[src/rtl/xor3_exerciser.sv]
// -----------------------------------------------------------------------------
// xor3_exerciser
//
// Self-test stage for a 3-input combinational gate. The block steps the gate
// inputs {x0,x1,x2} through vectors 0..7. Each vector is held for DWELL
// cycles. The gate output z0 is sampled SETTLE cycles after the vector is
// applied and is compared against EXPECT[vector]. The block then reports
// pass/fail, a saturating mismatch count and the first failing vector.
//
// Parameters
//   DWELL   cycles each vector is held (>= 2)
//   SETTLE  cycles from vector application to the z0 sample (1..DWELL-1)
//   EXPECT  expected z0 per vector, bit k <-> vector k (default XOR3)
//
// Ports
//   clk        system clock
//   rst        synchronous, active-high reset
//   start      begin a run (sampled on the rising edge; ignored while busy)
//   z0         gate-under-test output, combinational from x0..x2
//   x0,x1,x2   registered gate inputs; vector k = {x0,x1,x2}, x0 is the MSB
//   busy       run in progress
//   done       run complete (level); a 1-cycle pulse per pass in loop builds
//   pass       done with zero mismatches
//   err_cnt    mismatch count, saturating at 15
//   fail_vec   first mismatching vector since the last start (0 if none)
//   state_dbg  current FSM state (0 IDLE, 1 RUN, 2 DONE) for checkers
//
// Build option
//   XOR3_EXERCISER_LOOP_EN  when defined, the block runs passes continuously.
//                           After vector 7 it wraps to vector 0. done pulses
//                           for one cycle per pass, pass is refreshed each
//                           pass, and err_cnt accumulates across passes.
//                           Only rst stops the loop.
//
// Handshake: start is a request that is accepted on any rising edge where the
// block is in IDLE or DONE and rst is low. busy is high from the accepting
// edge until the run completes. The result (pass/err_cnt/fail_vec) is valid
// whenever done is high. rst has priority over start on the same edge.
// -----------------------------------------------------------------------------
module xor3_exerciser #(
  parameter int         DWELL  = 6,
  parameter int         SETTLE = 2,
  parameter logic [7:0] EXPECT = 8'b1001_0110
) (
  input  logic       clk,
  input  logic       rst,
  input  logic       start,
  input  logic       z0,
  output logic       x0,
  output logic       x1,
  output logic       x2,
  output logic       busy,
  output logic       done,
  output logic       pass,
  output logic [3:0] err_cnt,
  output logic [2:0] fail_vec,
  output logic [1:0] state_dbg
);

  // Dwell counter width; at least one bit so a DWELL of 2 still has a counter.
  localparam int CW = (DWELL > 2) ? $clog2(DWELL) : 1;

  // cnt_q holds 0 during the first cycle after a vector is applied. The edge
  // that ends the vector therefore sees cnt_q == DWELL-1. The sample edge is
  // SETTLE edges after the vector edge, which is where cnt_q == SETTLE-1. This
  // makes vector k sampled at edge T0 + k*DWELL + SETTLE.
  localparam logic [CW-1:0] CNT_LAST   = CW'(DWELL - 1);
  localparam logic [CW-1:0] CNT_SAMPLE = CW'(SETTLE - 1);
  localparam logic [3:0]    ERR_MAX    = 4'd15;

  typedef enum logic [1:0] {
    S_IDLE = 2'd0,
    S_RUN  = 2'd1,
    S_DONE = 2'd2
  } state_t;

  state_t        state_q,    state_d;
  logic [2:0]    vec_q,      vec_d;
  logic [CW-1:0] cnt_q,      cnt_d;
  logic [3:0]    err_cnt_q,  err_cnt_d;
  logic [2:0]    fail_vec_q, fail_vec_d;
  logic          pass_q,     pass_d;
  logic          done_q,     done_d;

  // Datapath decode
  logic sample_now;
  logic mismatch;
  logic vec_last;
  logic pass_end;

  always_comb begin
    sample_now = (state_q == S_RUN) && (cnt_q == CNT_SAMPLE);
    mismatch   = sample_now && (z0 != EXPECT[vec_q]);
    vec_last   = (cnt_q == CNT_LAST);
    pass_end   = (state_q == S_RUN) && vec_last && (vec_q == 3'd7);
  end

  // Next-state and datapath update
  always_comb begin
    state_d    = state_q;
    vec_d      = vec_q;
    cnt_d      = cnt_q;
    err_cnt_d  = err_cnt_q;
    fail_vec_d = fail_vec_q;
    pass_d     = pass_q;

    case (state_q)
      S_IDLE, S_DONE: begin
        if (start) begin
          state_d    = S_RUN;
          vec_d      = 3'd0;
          cnt_d      = '0;
          err_cnt_d  = 4'd0;
          fail_vec_d = 3'd0;
          pass_d     = 1'b0;
        end
      end

      S_RUN: begin
        if (vec_last) begin
          cnt_d = '0;
          if (vec_q == 3'd7) begin
            // The sample edge always falls before the last dwell edge.
            // So err_cnt_q is already final for this pass here.
            pass_d = (err_cnt_q == 4'd0);
            vec_d  = 3'd0;
`ifdef XOR3_EXERCISER_LOOP_EN
            state_d = S_RUN;
`else
            state_d = S_DONE;
`endif
          end else begin
            vec_d = vec_q + 3'd1;
          end
        end else begin
          cnt_d = cnt_q + CW'(1);
        end

        if (mismatch) begin
          if (err_cnt_q != ERR_MAX) begin
            err_cnt_d = err_cnt_q + 4'd1;
          end
          // err_cnt only clears on start and never wraps.
          // So a zero count marks the first failure since start.
          if (err_cnt_q == 4'd0) begin
            fail_vec_d = vec_q;
          end
        end
      end

      default: begin
        state_d = S_IDLE;
        vec_d   = 3'd0;
        cnt_d   = '0;
      end
    endcase
  end

  // done: a level while parked in DONE, or a single-cycle pulse per pass in
  // the looping build.
  always_comb begin
`ifdef XOR3_EXERCISER_LOOP_EN
    done_d = pass_end;
`else
    done_d = (state_d == S_DONE);
`endif
  end

  always_ff @(posedge clk) begin
    if (rst) begin
      state_q    <= S_IDLE;
      vec_q      <= 3'd0;
      cnt_q      <= '0;
      err_cnt_q  <= 4'd0;
      fail_vec_q <= 3'd0;
      pass_q     <= 1'b0;
      done_q     <= 1'b0;
    end else begin
      state_q    <= state_d;
      vec_q      <= vec_d;
      cnt_q      <= cnt_d;
      err_cnt_q  <= err_cnt_d;
      fail_vec_q <= fail_vec_d;
      pass_q     <= pass_d;
      done_q     <= done_d;
    end
  end

  // vec_q is forced to 0 outside RUN, so it can drive the gate directly
  // without a combinational mux on the x outputs.
  assign x0        = vec_q[2];
  assign x1        = vec_q[1];
  assign x2        = vec_q[0];
  assign busy      = (state_q == S_RUN);
  assign done      = done_q;
  assign pass      = pass_q;
  assign err_cnt   = err_cnt_q;
  assign fail_vec  = fail_vec_q;
  assign state_dbg = state_q;

endmodule
[config.mk]
export PLATFORM = asap7
export DESIGN_NAME = xor3_exerciser
export DESIGN_NICKNAME = d
export VERILOG_FILES = /design/src/rtl/xor3_exerciser.sv
export SDC_FILE = /design/constraint.sdc
export NUM_CORES = 1
export LEC_CHECK = 0
export CELL_PAD_IN_SITES_DETAIL_PLACEMENT = 1
export CELL_PAD_IN_SITES_GLOBAL_PLACEMENT = 1
export CORE_ASPECT_RATIO = 1.25
export CORE_MARGIN = 0.5
export CORE_UTILIZATION = 47
export CORNER = TC
export DETAILED_ROUTE_END_ITERATION = 12
export DONT_BUFFER_PORTS = 1
export PLACE_DENSITY = 0.89
export SLEW_MARGIN = 0
export SYNTH_ARGS = -nofsm -noshare
export SYNTH_HDL_FRONTEND = slang
export SYNTH_SLANG_ARGS = --single-unit
[constraint.sdc]
# times in ps, capacitances in fF
create_clock -name clk -period 280 [get_ports clk]
set_input_delay 56 -clock clk [delete_from_list [all_inputs] [get_ports clk]]
set_output_delay 56 -clock clk [all_outputs]
set_load 2 [all_outputs]
==> results of run 1 <==
## sequential cells by signal, summed over array words and instances, names as in the netlist, named ones only
| name | count |
|---|---|
| cnt_q | 3 |
| fail_vec | 3 |
| err_cnt | 4 |
| vec_q | 3 |
| state_dbg | 2 |
| pass | 1 |
## routing by layer
layer	global-route usage, %	vias up	share of wire, %
M5	3.83	0	5.7
M2	18.0	582	32
M1	-	437	-
M6	0	0	0
M4	2.39	20	6.0
M3	23.0	45	55
M7	0	-	0
## cells in the final DEF (no fill, tap or decap), types with 2 or more instances in the layout
cell type  Yosys  layout
OR4x1          5       5
AO21x1        12      12
AND2x2         5       5
BUFx2          7       6
NAND2x1        5       5
INVx2          2       2
OR3x1          2       2
AOI21x1        3       3
DFFHQNx1      17      17
BUFx3          1       3
OA211x2        3       3
NOR2x1         9       9
AO32x1         3       3
AND3x1        13      13
OAI21x1        3       3
INVx1         16      16
AND5x1         2       2
OA21x2         7       7
## through the flow
stage	std cells	instance area [sq um]	setup WS (ps)	hold slack [ps]	power [mW]
2_1_floorplan	128	15.0	40.0	55.7	0.0991
5_1_grt	174	16.3	0.567	16.3	0.138
6_report	174	16.3	7.45	16.5	0.135
4_1_cts	173	16.2	9.10	0.312	0.135
3_3_place_gp	168	15.9	37.1	51.5	0.100
3_5_place_dp	168	15.9	32.0	51.9	0.101
## timing repair
action | 4_1_cts | 5_1_grt
gates resized for setup | 0 | 0
hold buffers | 1 | 1
setup buffers | 0 | 0
endpoints found under the hold margin | 3 | 1
## layout make-up
type | instances | area [sq um]
Sequential cell | 17 | 4.96
Clock buffer | 4 | 0.292
Tap cell | 46 | 1.34
Timing Repair Buffer | 5 | 0.408
Fill cell | 235 | 14.6
Multi-Input combinational cell | 83 | 8.40
Inverter | 19 | 0.904
## path summary, 6_finish.rpt
check	from	end	cells past startpoint
hold / removal	rst	cnt_q[0]$_SDFFE_PP0P_	2
setup / recovery	state_dbg[0]$_SDFF_PP0_	busy	4
setup reg to reg	cnt_q[0]$_SDFFE_PP0P_	fail_vec[1]$_SDFFE_PP0P_	5
hold reg to reg	err_cnt[3]$_SDFFE_PP0P_	err_cnt[3]$_SDFFE_PP0P_	1
## kinds of logic after synthesis
family	share of synthesized area, %
simple gates	29.6
flops	33.1
compound gates	24.2
xor+xnor	2.24
buf+inv	10.8
## power by group
group	switching, mW	leakage [nW]	internal, mW
Sequential	0.00138	3.74	0.0731
Clock	0.0225	0.273	0.0146
Combinational	0.0142	9.51	0.00971
==> results.yml, run 1 <==
setup_path:
  cp.arrival_ps: 217
  cp-end-kind: "output port"
  reg2reg_slack_ps: 26
  crit_chain: "INVx4, NAND2x2, INVx2, BUFx3"
  criticalPathCategory: "reg2out"
  critPathMaxStageDelay_ps: 70
  cp.buffers_inverters: 3
  crit_fanout: 7
  slowest_stage: "DFFHQNx1"
  start_kind: "flip-flop"
  required_ps: 224
  path_delay_family: "buffers and inverters"
timing:
  worst_slew_pin_slew_ps: 70.8
  rsz0062_at_grt: "no"
  slew_headroom_pct: 77.9
  hold_viol: 0
  skew_ps: 4.64
  period_share_pct: 97.3
  clock.fmax_mhz: 3670
  period_minus_slack_ps: 273
  finalMaxSlewViolations: 0
  fin_tns_setup_ps: 0
  setup_viol: 0
floorplan:
  dieArea_sq_um: 44.2
  initial_core_util_pct: 48.5
  die_h_um: 7.31
  num_rows: 23
  ios: 19
  die-width_um: 6.05
  core_area_sq_um: 30.9
drt:
  num_vias: 1084
  wl_per_cell_um: 1.81
  final_antenna_net_count: 0
  drt_iter0_drc: 14
  via_per_inst: 6.23
  wl_m3_um: 174
  drc_errors: 0
  wl_m2_um: 102
  wl_m4_um: 19
  first_pass_iters: 2
  routed_wl_um: 315
clocking:
  clock-root-buffer: "BUFx2"
  cts.clk_slew.worst_paths_ps: 32
  cts_tree: "done"
  numCtsBuffers: 3
  cts.sinks: 17
  clk_path_buf_depth: 2
  cts_htree_levels: 1
  worstSkewPairLatency_ps: 45
finish:
  diodes: 0
  post-route-util_pct: 52.8
  syn2layout_area_growth_pct: 8.86
  drive_above_1_share_pct: 25.8
  final_nets: 133
logic_synthesis:
  synth_top_flop_cell: "DFFHQNx1"
  ys_warn_count: 1
  ys_seq_elements: 17
  synth.most_common_cell: "DFFHQNx1"
  synthCells: 128
  postSynthAreaPerCell_sq_um: 0.117
  yosys.area.top_type_share_pct: 33.1
  ys_async_sr_fraction_pct: 0
  synthesis.area_sq_um: 15.0
  synth_seq_area_share_pct: 33.1
  yosysTopAreaCell: "DFFHQNx1"
  synth.area.top_cells: "DFFHQNx1 33%, AND3x1 7.6%, AO21x1 7.0%, NOR2x1 5.3%, OA21x2 4.8%"
  synth_nets: 132
  synthTopCellsByCount: "17 x DFFHQNx1, 16 x INVx1, 13 x AND3x1"
  synth_cell_type_count: 31
global_routing:
  grt_usage_pct: 9.86
  grt_max_degree: 12
  grt_pass1_vias: 1148
  grt_pass1_wl_um: 526
  grt_overflow_total: 0
power:
  p_leak_nw: 13.5
  ir_drop_mv: 4.07
  power_density_nw_per_um2: 8310
placement:
  port_buffers: 0
  gp_congestion: 0.482
  dpl.hpwl_um: 243
outcome:
  outcome: "finished, final reports clean"
hold_path:
  hold_class: "in2reg"
run:
  cap_violations: 0
(Power assumes the default switching activity.)
==> run 2: changes to the inputs <==
--- a/config.mk
+++ b/config.mk
@@ -9,12 +9,11 @@
 export CELL_PAD_IN_SITES_GLOBAL_PLACEMENT = 1
 export CORE_ASPECT_RATIO = 1.25
 export CORE_MARGIN = 0.5
-export CORE_UTILIZATION = 47
+export CORE_UTILIZATION = 35
 export CORNER = TC
 export DETAILED_ROUTE_END_ITERATION = 12
 export DONT_BUFFER_PORTS = 1
-export PLACE_DENSITY = 0.89
-export SLEW_MARGIN = 0
+export PLACE_DENSITY = 0.72
 export SYNTH_ARGS = -nofsm -noshare
 export SYNTH_HDL_FRONTEND = slang
 export SYNTH_SLANG_ARGS = --single-unit
==> constraint.sdc (replaced) <==
# times in ps, capacitances in fF
create_clock -name clk -period 273 [get_ports clk]
set_input_delay 54.6 -clock clk [delete_from_list [all_inputs] [get_ports clk]]
set_output_delay 54.6 -clock clk [all_outputs]
set_load 2 [all_outputs]
==> results.yml, run 2 (synthesis gave the netlist of run 1 again) <==
finish:
  drive_above_1_share_pct: 25.8
  largest_register_ff_count: 4
  syn2layout_area_growth_pct: 10.3
  diodes: 0
  final_nets: 133
  design_area_sq_um: 16.5
  post-route-util_pct: 40.7
  final_common_cell: "DFFHQNx1"
  final_cell_mix: "17 x DFFHQNx1, 16 x INVx1, 13 x AND3x1, 12 x AO21x1, 9 x NOR2x1"
  ff_latch_area_sq_um: 4.96
  multi_input_area_sq_um: 8.40
  fillCellCount: 265
drt:
  wl_m4_um: 15
  wl_m2_um: 110
  final_antenna_net_count: 0
  highest_layer: "M5"
  drc_errors: 0
  via_per_inst: 6.14
  first_pass_iters: 2
  wl_per_cell_um: 1.68
  wl_m3_um: 162
  num_vias: 1106
  routed_wl_um: 303
  drt_iter0_drc: 31
floorplan:
  die-width_um: 6.85
  core_area_sq_um: 40.6
  initial_core_util_pct: 36.9
  ios: 19
  dieArea_sq_um: 56.9
  num_rows: 26
  die_h_um: 8.31
power:
  power_density_nw_per_um2: 8480
  ir_drop_mv: 3.06
  design_power_total_mw: 0.140
  p_leak_nw: 13.7
global_routing:
  grt_max_degree: 12
  grt_pass1_vias: 1174
  grt_overflow_total: 0
  grt_usage_pct: 7.22
  grt_pass1_wl_um: 521
clocking:
  cts_tree: "done"
  cts_htree_levels: 1
  clk_path_buf_depth: 2
  clock-root-buffer: "BUFx2"
  numCtsBuffers: 3
  cts.clk_slew.worst_paths_ps: 30
  cts.sinks: 17
  worstSkewPairLatency_ps: 45
placement:
  placed_cell_area_sq_um: 16.1
  pre_cts_slack_ps: 29.8
  port_buffers: 0
  gp_congestion: 0.487
  dpl.hpwl_um: 234
timing:
  period_minus_slack_ps: 264
  setup_viol: 0
  finalMaxSlewViolations: 0
  period_share_pct: 96.7
  rsz0062_at_grt: "no"
  clock.fmax_mhz: 3790
  worst_slew_pin_slew_ps: 70.2
  hold_viol: 0
  setup_slack_ps: 9.11
  fin_tns_setup_ps: 0
  slew_headroom_pct: 78.1
  skew_ps: 3.40
setup_path:
  cp.arrival_ps: 209
  cp-end-kind: "output port"
  start_kind: "flip-flop"
  crit_chain: "INVx4, NAND2x2, INVx4, BUFx3"
  criticalPathCategory: "reg2out"
  reg2regPathDepth: 5
  required_ps: 218
  path_common_cell: "INVx4"
  critPathMaxStageDelay_ps: 68
  crit_fanout: 11
  slowest_stage: "DFFHQNx1"
hold_path:
  hold_class: "in2reg"
  worstHoldPathCells: 2
run:
  cap_violations: 0
outcome:
  outcome: "finished, final reports clean"
## run 2: cell count changes in the layout (fill, tap and decap cells not counted)
cell and change:
BUFx2 -1, BUFx3 +1, INVx4 +1, INVx2 -1
## run 2: layout make-up
cell class / count / area share, %
Clock buffer: 4 / 1.77
Timing Repair Buffer: 5 / 2.56
Tap cell: 52 / 9.18
Inverter: 19 / 5.65
Multi-Input combinational cell: 83 / 50.8
Sequential cell: 17 / 30.0
## run 2: worst max-delay path: cells and delay by family (launching register included)
family	cells	cell delay (ps)
DFF	1	68
and+or+nand+nor	1	28
buffers and inverters	3	66
## run 2: worst paths after layout
path	start	end	slack [ps]
setup / recovery	state_dbg[0]$_SDFF_PP0_	busy	9
hold / removal	rst	err_cnt[3]$_SDFFE_PP0P_	18
setup reg to reg	cnt_q[0]$_SDFFE_PP0P_	fail_vec[0]$_SDFFE_PP0P_	31
hold reg to reg	err_cnt[3]$_SDFFE_PP0P_	err_cnt[3]$_SDFFE_PP0P_	59
## run 2: per-stage QoR
stage,cells,hold WS (ps)
6_report,180,17.7
5_1_grt,180,15.5
4_1_cts,180,16.8
3_5_place_dp,175,50.6
3_3_place_gp,175,50.2
2_1_floorplan,128,55.7
## run 2: repair_timing
action,in CTS,in global routing
hold buffers,1,0
setup endpoints to repair,0,1
endpoints found under the hold margin,4,0
resized for setup,0,2
setup buffers,0,0
## run 2: per-layer routing
layer,up-vias,track usage (%)
M3,44,16.7
M6,0,0
M7,-,0
M4,21,1.87
M1,437,-
M2,604,13.0
M5,0,3.15
## run 2: where the power goes
| part | internal [mW] | leakage, nW | switching (mW) |
|---|---|---|---|
| registers | 0.0750 | 3.74 | 0.00136 |
| logic | 0.0101 | 9.67 | 0.0146 |
| clock network | 0.0150 | 0.273 | 0.0240 |
